==> src/rtl/counter_timer_ctrl.sv <==
// Interval-timer sequencer for an external registered up-counter.
// One-shot or periodic expiry ticks with a prescaler and start/stop control.
module counter_timer_ctrl #(
  parameter int unsigned COUNTER_WIDTH  = 8,
  parameter int unsigned PRESCALE_WIDTH = 4
) (
  input  logic                      clk,
  input  logic                      rst,
  input  logic                      start_i,
  input  logic                      stop_i,
  input  logic                      mode_i,
  input  logic [COUNTER_WIDTH-1:0]  period_i,
  input  logic [PRESCALE_WIDTH-1:0] prescale_i,
  input  logic [COUNTER_WIDTH-1:0]  cntr_i,
  output logic                      cntr_rst_o,
  output logic                      cntr_en_o,
  output logic                      busy_o,
  output logic                      tick_o,
  output logic                      done_o,
  output logic                      err_o
);

  typedef enum logic [1:0] {StIdle, StClear, StRun} state_e;

  state_e                    r_state, w_state_d;
  logic [PRESCALE_WIDTH-1:0] r_pc, w_pc_d;
  logic [PRESCALE_WIDTH-1:0] r_prescale, w_prescale_d;
  logic [COUNTER_WIDTH-1:0]  r_period, w_period_d;
  logic                      r_mode, w_mode_d;
  logic                      r_busy, r_tick, r_done, r_err;
  logic                      w_tick_d, w_done_d, w_err_d;
  logic                      w_en_phase, w_term;

  // Terminal is judged on the value the counter holds during its last enable cycle.
  assign w_en_phase = (r_state == StRun) && (r_pc == r_prescale);
  assign w_term     = w_en_phase && (cntr_i == (r_period - COUNTER_WIDTH'(1)));

  always_comb begin
    cntr_rst_o = 1'b0;
    cntr_en_o  = 1'b0;
    if (!rst) begin
      unique case (r_state)
        StClear: cntr_rst_o = 1'b1;
        StRun: begin
          cntr_rst_o = stop_i || w_term;
          cntr_en_o  = w_en_phase && !w_term && !stop_i;
        end
        default: ;
      endcase
    end
  end

  always_comb begin
    w_state_d    = r_state;
    w_pc_d       = r_pc;
    w_prescale_d = r_prescale;
    w_period_d   = r_period;
    w_mode_d     = r_mode;
    w_tick_d     = 1'b0;
    w_done_d     = 1'b0;
    w_err_d      = 1'b0;
    unique case (r_state)
      StIdle: begin
        if (start_i) begin
          if (period_i != '0) begin
            w_state_d    = StClear;
            w_period_d   = period_i;
            w_prescale_d = prescale_i;
            w_mode_d     = mode_i;
          end else begin
            w_err_d = 1'b1;
          end
        end
      end
      StClear: begin
        w_pc_d    = '0;
        w_state_d = stop_i ? StIdle : StRun;
      end
      StRun: begin
        w_pc_d = (r_pc == r_prescale) ? '0 : r_pc + PRESCALE_WIDTH'(1);
        if (stop_i) begin
          w_state_d = StIdle;
        end else if (w_term) begin
          w_tick_d = 1'b1;
          if (!r_mode) begin
            w_done_d  = 1'b1;
            w_state_d = StIdle;
          end
        end
      end
      default: w_state_d = StIdle;
    endcase
  end

  always_ff @(posedge clk) begin
    if (rst) begin
      r_state    <= StIdle;
      r_pc       <= '0;
      r_prescale <= '0;
      r_period   <= '0;
      r_mode     <= 1'b0;
      r_busy     <= 1'b0;
      r_tick     <= 1'b0;
      r_done     <= 1'b0;
      r_err      <= 1'b0;
    end else begin
      r_state    <= w_state_d;
      r_pc       <= w_pc_d;
      r_prescale <= w_prescale_d;
      r_period   <= w_period_d;
      r_mode     <= w_mode_d;
      r_busy     <= (w_state_d != StIdle);
      r_tick     <= w_tick_d;
      r_done     <= w_done_d;
      r_err      <= w_err_d;
    end
  end

  assign busy_o = r_busy;
  assign tick_o = r_tick;
  assign done_o = r_done;
  assign err_o  = r_err;

endmodule
==> config.mk <==
export PLATFORM = asap7
export DESIGN_NAME = counter_timer_ctrl
export DESIGN_NICKNAME = d
export VERILOG_FILES = /design/src/rtl/counter_timer_ctrl.sv
export SDC_FILE = /design/constraint.sdc
export NUM_CORES = 1
export LEC_CHECK = 0
export BUFFER_PORTS_ARGS = -buffer_cell BUFx3_ASAP7_75t_R
export CORE_MARGIN = 1.5
export CORE_UTILIZATION = 35
export CORNER = WC
export DETAILED_ROUTE_END_ITERATION = 8
export GPL_TIMING_DRIVEN = 0
export PLACE_DENSITY = 0.54
export SLEW_MARGIN = 10
export SYNTH_ARGS = -nofsm -noshare
export SYNTH_HDL_FRONTEND = slang
export SYNTH_SLANG_ARGS = --single-unit
==> constraint.sdc <==
# times in ps, capacitances in fF
create_clock -name clk -period 455 [get_ports clk]
set_input_delay 0 -clock clk [delete_from_list [all_inputs] [get_ports clk]]
set_output_delay 0 -clock clk [all_outputs]
set_load 2 [all_outputs]
==> results of run 1 <==
-- tightest hold or removal path, cell delays in order --
cell and delay (ps):
BUFx2 19, BUFx3 23, BUFx2 28, AOI211x1 14
BUFx2 27
-- final cells by class --
class / count / area (sq um) / area share
Inverter: 14 / 0.612 / 0.0214
Clock buffer: 4 / 0.423 / 0.0148
Buffer: 20 / 1.72 / 0.0601
Timing Repair Buffer: 60 / 4.99 / 0.174
Sequential cell: 23 / 6.71 / 0.234
Multi-Input combinational cell: 108 / 12.5 / 0.438
Tap cell: 56 / 1.63 / 0.0571
-- power by group --
group	internal (mW)	switching, mW	leakage [nW]
sequential	0.0503	0.00311	62.4
clock	0.0126	0.0146	7.07
combinational	0.0249	0.0171	291
-- per-stage QoR --
step	hold WS, ps	area, sq um	instances	util	setup slack, ps
floorplan	-7.00	21.5	166	-	72.9
global placement	23.1	25.7	252	0.438	31.1
detailed placement	23.9	25.7	252	0.438	27.5
CTS	4.50	28.5	284	0.485	-29.3
global route	6.59	28.6	285	0.487	-39.5
finish	7.20	28.6	285	0.487	-26.7
-- state kept, by name, indices dropped and copies added (netlist names) --
signal,cells
r_pc,4
r_period,8
busy_o,1
r_mode,1
r_prescale,4
err_o,1
done_o,1
tick_o,1
r_state,2
-- synth_stat cells, drive strengths merged, types with 4 or more instances --
| master | instances |
|---|---|
| XNOR2 | 13 |
| INV | 14 |
| OR3 | 4 |
| BUF | 21 |
| DFFHQN | 23 |
| AND3 | 5 |
| NOR2 | 7 |
| AO21 | 7 |
| AND4 | 4 |
| NAND2 | 19 |
| AND2 | 8 |
| OA211 | 15 |
-- per-layer routing --
layer | up-vias | global-route usage | routed length [um]
M3 | 70 | 0.0895 | 192
M6 | 0 | 0 | 0
M1 | 682 | - | -
M2 | 850 | 0.103 | 190
M7 | - | 0 | 0
M4 | 20 | 0.0163 | 29
M5 | 0 | 0.0151 | 15
-- worst max-delay path by stage --
stage	start	endpoint	slack (ps)
global placement	r_period[2]	cntr_en_o	31
global route	r_period[2]	cntr_rst_o	-39
CTS	r_period[2]	cntr_rst_o	-29
floorplan	r_period[2]	cntr_en_o	73
detailed placement	r_period[2]	cntr_en_o	28
finish	r_period[2]	cntr_rst_o	-27
-- what timing repair did --
action,in CTS,in global routing
gates resized for setup,6,1
hold buffers,19,0
hold endpoints to repair,18,0
setup endpoints to repair,2,2
pin swaps,9,7
gates cloned,0,0
setup buffers,10,1
-- cell families after synthesis --
| kind of cell | count (synthesis) | share of synthesized area |
|---|---|---|
| AO/OA/AOI/OAI | 35 | 0.200 |
| XOR/XNOR | 16 | 0.121 |
| buffers and inverters | 35 | 0.115 |
| flip-flops | 23 | 0.312 |
| AND/OR/NAND/NOR | 57 | 0.252 |
==> run metrics, run 1 <==
status finished with violations; failing checks setup timing; Final setup viols 2; grt ovf 0; post-route ant nets 0; Critical Path Sink Type output port; cts bufs inserted 3; worst hold path class primary input to flip-flop; Hold EP r_pc[3]; Vias 1622; period utilisation layout 1.06; TNS Setup -48.1 ps; worst endpoint data arrival time 482 ps; Max VDD drop 0.00108 V; CP Depth 7; GRT Total Usage 0.0460; post-DP HPWL 335 um; net count after synthesis 191; clk buf depth 2; IO buf count 30; clock-pin slew on the worst setup and hold paths 63 ps; Tmin final 482 ps; DRC viols 0; slowest CP cell DFFHQNx1; flops & latches, synth 23; share of the synthesized area in the top cell type 0.312; Seq/Total Area, Yosys 0.312; leading area contributor after synthesis DFFHQNx1; top cells by area, synth DFFHQNx1 31%, XNOR2x2 8.2%, OA211x2 8.1%, NAND2x1 7.3%, BUFx2 3.4%; Setup crit start kind flip-flop; Clock Skews about 6.7 ps; Routed WL 427 um; Final WS setup -26.7 ps; CTS tree done; Syn Inst Count 166; largest fanout on the critical path 4; commonest non-fill, non-tap cell in the layout BUFx3; delay-heaviest family, CP flip-flops; share of layout cells above drive strength 1 0.590; R2R setup slack 41 ps; pin count of the biggest net entering global routing 14; core area 58.8 sq um; Starting Density 0.366; TritonCTS Sinks 23; max_cap viols 0; Vias/cell about 5.7; full die area approximately 120 sq um; placer congestion estimate 0.534; worst reg2reg startpoint r_period[1]; routed len/inst 1.50 um; Post-Syn Area 21.5 sq um; Final nets around 260; CP required 455 ps; final hold vios 0; DRT iter0 DRCs 33; number of global-route vias before repair about 1600; Worst Hold Path Cells 5; detailed-router iteration count before antenna repair 3; std cell rows 28; filler instances just over 300; Max H-tree Level 1; worst path bufs/invs 2; diodes inserted 0; CP Cell Sequence BUFx3 > AND4x2 > XNOR2x2 > NAND2x2 > AOI211x1 > AO33x2 > BUFx6f; fmax 2080 MHz; FF-to-FF path depth 6; CTS Root Cell BUFx2; asr flop ratio synth 0; Area Overhead vs Synth 33.2%; commonest cells after routing, fill and taps aside 40 x BUFx3, 39 x BUFx2, 23 x DFFHQNx1, 17 x NAND2x1, 15 x OA211x2; Slew @ Worst Pin 88.8 ps; RSZ-0062 raised after global routing true; min-delay src rst; Worst-Skew Late Latency 73 ps; Post-Syn Area per Cell 0.129 sq um; Final Power 0.123 mW; pwr dens 4290 nW/um^2; Slew HR 0.723; Max Slew Vio Count 0; chip height 10.8 um; I/O pin count 31; CP Class flip-flop to output port; die width between 10 and 15 um; Synth warnings 1; Netlist cell types 31; CP peak stage delay 116 ps; Synth Flop Type DFFHQNx1; LEAKAGE 361 nW; FF-to-FF End done_o; first-pass GRT wire length 729 um
No activity file was read; power rests on OpenSTA's default activity.
==> inputs of run 2 (changes only) <==
CORE_MARGIN = 1   (was 1.5)
==> run 2 against run 1 <==
The flow still finishes with violations (setup timing). Fmax up 1.4%. Worst setup slack better by 6.5 ps. Clock power down 21%. Power down 5.0%. Cell count down 0.70%. Sequential share of layout area up 0.23 points. Core utilization down 0.47 points. Global-route usage up 1.0 points. First-iteration DRC count up 21%. Critical endpoint is now cntr_en_o. Via count down 3.6%. Routed wire length down 2.3%. Critical path type unchanged. Clock skew about the same.
==> run metrics, run 2 (synthesis results as in run 1) <==
status finished with violations; failing checks setup timing; diodes inserted 0 (unchanged); Vias/cell 5.53 (-2.9%); worst path bufs/invs 1 (-1); fmax 2100 MHz (+1.4%); M3 wire length 197 um (+2.6%); slowest CP cell DFFHQNx1; Starting Density 0.366 (unchanged); Slew HR 0.705 (-0.0180); Worst Setup SP r_period[1]; first-pass GRT wire length 712 um (-2.3%); period utilisation layout 1.04 (-0.0142); DRT iter0 DRCs 40 (+21%); full die area 96.7 sq um (-18%); Tmin final 475 ps (-6.48 ps); Final nets 253 (-0.78%); clk buf depth 2 (unchanged); Setup crit start kind flip-flop; grt ovf 0 (unchanged); share of layout cells above drive strength 1 0.590 (+0.000789); largest fanout on the critical path 7 (+3); Max Slew Vio Count 0 (unchanged); worst hold path class primary input to flip-flop; IO buf count 30 (unchanged); M2 WL 179 um (-5.8%); cts bufs inserted 3 (unchanged); Max H-tree Level 1 (unchanged); Vias 1564 (-3.6%); post-DP HPWL 322 um (-4.0%); TNS Setup -35.7 ps (+12.4 ps); Worst-Skew Late Latency 73 ps (about the same); Top Registers r_period (8), r_pc (4), r_prescale (4); CP Cell Sequence XNOR2x2 > OR3x1 > OR2x2 > AO211x2 > OA211x2 > BUFx6f; filler instances 308 (+1.3%); clock-pin slew on the worst setup and hold paths 63 ps (about the same); die width 9.84 um (-9.2%); commonest cells after routing, fill and taps aside 39 x BUFx2, 39 x BUFx3, 23 x DFFHQNx1, 17 x NAND2x1, 15 x OA211x2; DRC viols 0 (unchanged); Clock Skews 6.67 ps (-0.0415 ps); chip height 9.84 um (-9.2%); Final Power 0.117 mW (-5.0%); worst reg2reg startpoint r_period[1]; detailed-router iteration count before antenna repair 3 (unchanged); RSZ-0062 raised after global routing true; max FFs per register 8 (unchanged); TritonCTS Sinks 23 (unchanged); placer congestion estimate 0.523 (-2.0%); pwr dens 4120 nW/um^2 (-4.1%); Largest Register r_period; number of global-route vias before repair 1591 (-1.1%); Max VDD drop 0.000886 V (-18%); CTS Root Cell BUFx2; Final setup viols 2 (unchanged); Area Overhead vs Synth 31.9%; worst endpoint data arrival time 475 ps (-6 ps); LEAKAGE 355 nW (-1.5%); post-route ant nets 0 (unchanged); Routed WL 417 um (-2.3%); routed len/inst 1.47 um (-1.7%); core area 58.8 sq um (unchanged); CP Class flip-flop to output port; CTS tree done; I/O pin count 31 (unchanged); final hold vios 0 (unchanged); Final WS setup -20.2 ps (+6.48 ps); CP peak stage delay 125 ps (+9 ps); std cell rows 28 (unchanged); max_cap viols 0 (unchanged); pin count of the biggest net entering global routing 13 (-1); M4 routed wirelength 22 um (-24%); Critical Path Sink Type output port; min-delay src stop_i; Slew @ Worst Pin 94.5 ps (+5.75 ps); delay-heaviest family, CP flip-flops; CP required 455 ps (about the same); GRT Total Usage 0.0562 (+0.0102); Place WS 26.1 ps (-1.41 ps)
[run 2: cell types whose count changed in the layout (fill, tap and decap cells not counted), sizes merged]
cell / delta
BUF: -2
[run 2: tightest hold or removal path, cell delays in order]
cell    delay, ps
BUFx2          19
BUFx3          23
BUFx2          25
NOR2x1         20
AND4x1         26
[run 2: path summary, 6_finish.rpt]
path	end	slack, ps	cells past startpoint
min reg2reg	done_o	109	1
min	tick_o	8	5
max reg2reg	done_o	49	6
max	cntr_en_o	-20	6
[run 2: area by class of cell]
class                   instances  area [sq um]  area share
repair buffers                 58          4.83       0.170
clock buffers                   4         0.292      0.0103
plain buffers                  20          1.72      0.0607
flip-flops and latches         23          6.71       0.237
well taps                      56          1.63      0.0576
inverters                      14         0.612      0.0216
multi-input cells             108          12.6       0.443
[run 2: repair_timing]
| item | CTS | global route |
|---|---|---|
| setup buffers | 5 | 4 |
| hold buffers | 19 | 0 |
| endpoints found under the setup margin | 2 | 2 |
| gates cloned | 0 | 0 |
| pin swaps | 7 | 7 |
| resized for setup | 4 | 2 |
| hold endpoints to repair | 17 | 0 |
[run 2: power breakdown]
part / switching, mW / internal (mW)
Clock: 0.0145 / 0.00700
Sequential: 0.00338 / 0.0503
Combinational: 0.0166 / 0.0246
[run 2: through the flow]
step / utilization / instances / hold WS [ps] / instance area [sq um]
floorplan: - / 166 / -7.00 / 21.5
global placement: 0.438 / 252 / 23.0 / 25.7
detailed placement: 0.438 / 252 / 22.9 / 25.7
CTS: 0.474 / 279 / 6.15 / 27.8
global route: 0.482 / 283 / 6.74 / 28.3
finish: 0.482 / 283 / 8.49 / 28.3
[run 2: layer usage]
| layer | track usage | part of all wire | vias to the layer above |
|---|---|---|---|
| M5 | 0.0217 | 0.041 | 0 |
| M2 | 0.124 | 0.43 | 810 |
| M4 | 0.0175 | 0.053 | 19 |
| M1 | - | - | 679 |
| M6 | 0 | 0 | 0 |
| M3 | 0.110 | 0.47 | 56 |
| M7 | 0 | 0 | - |
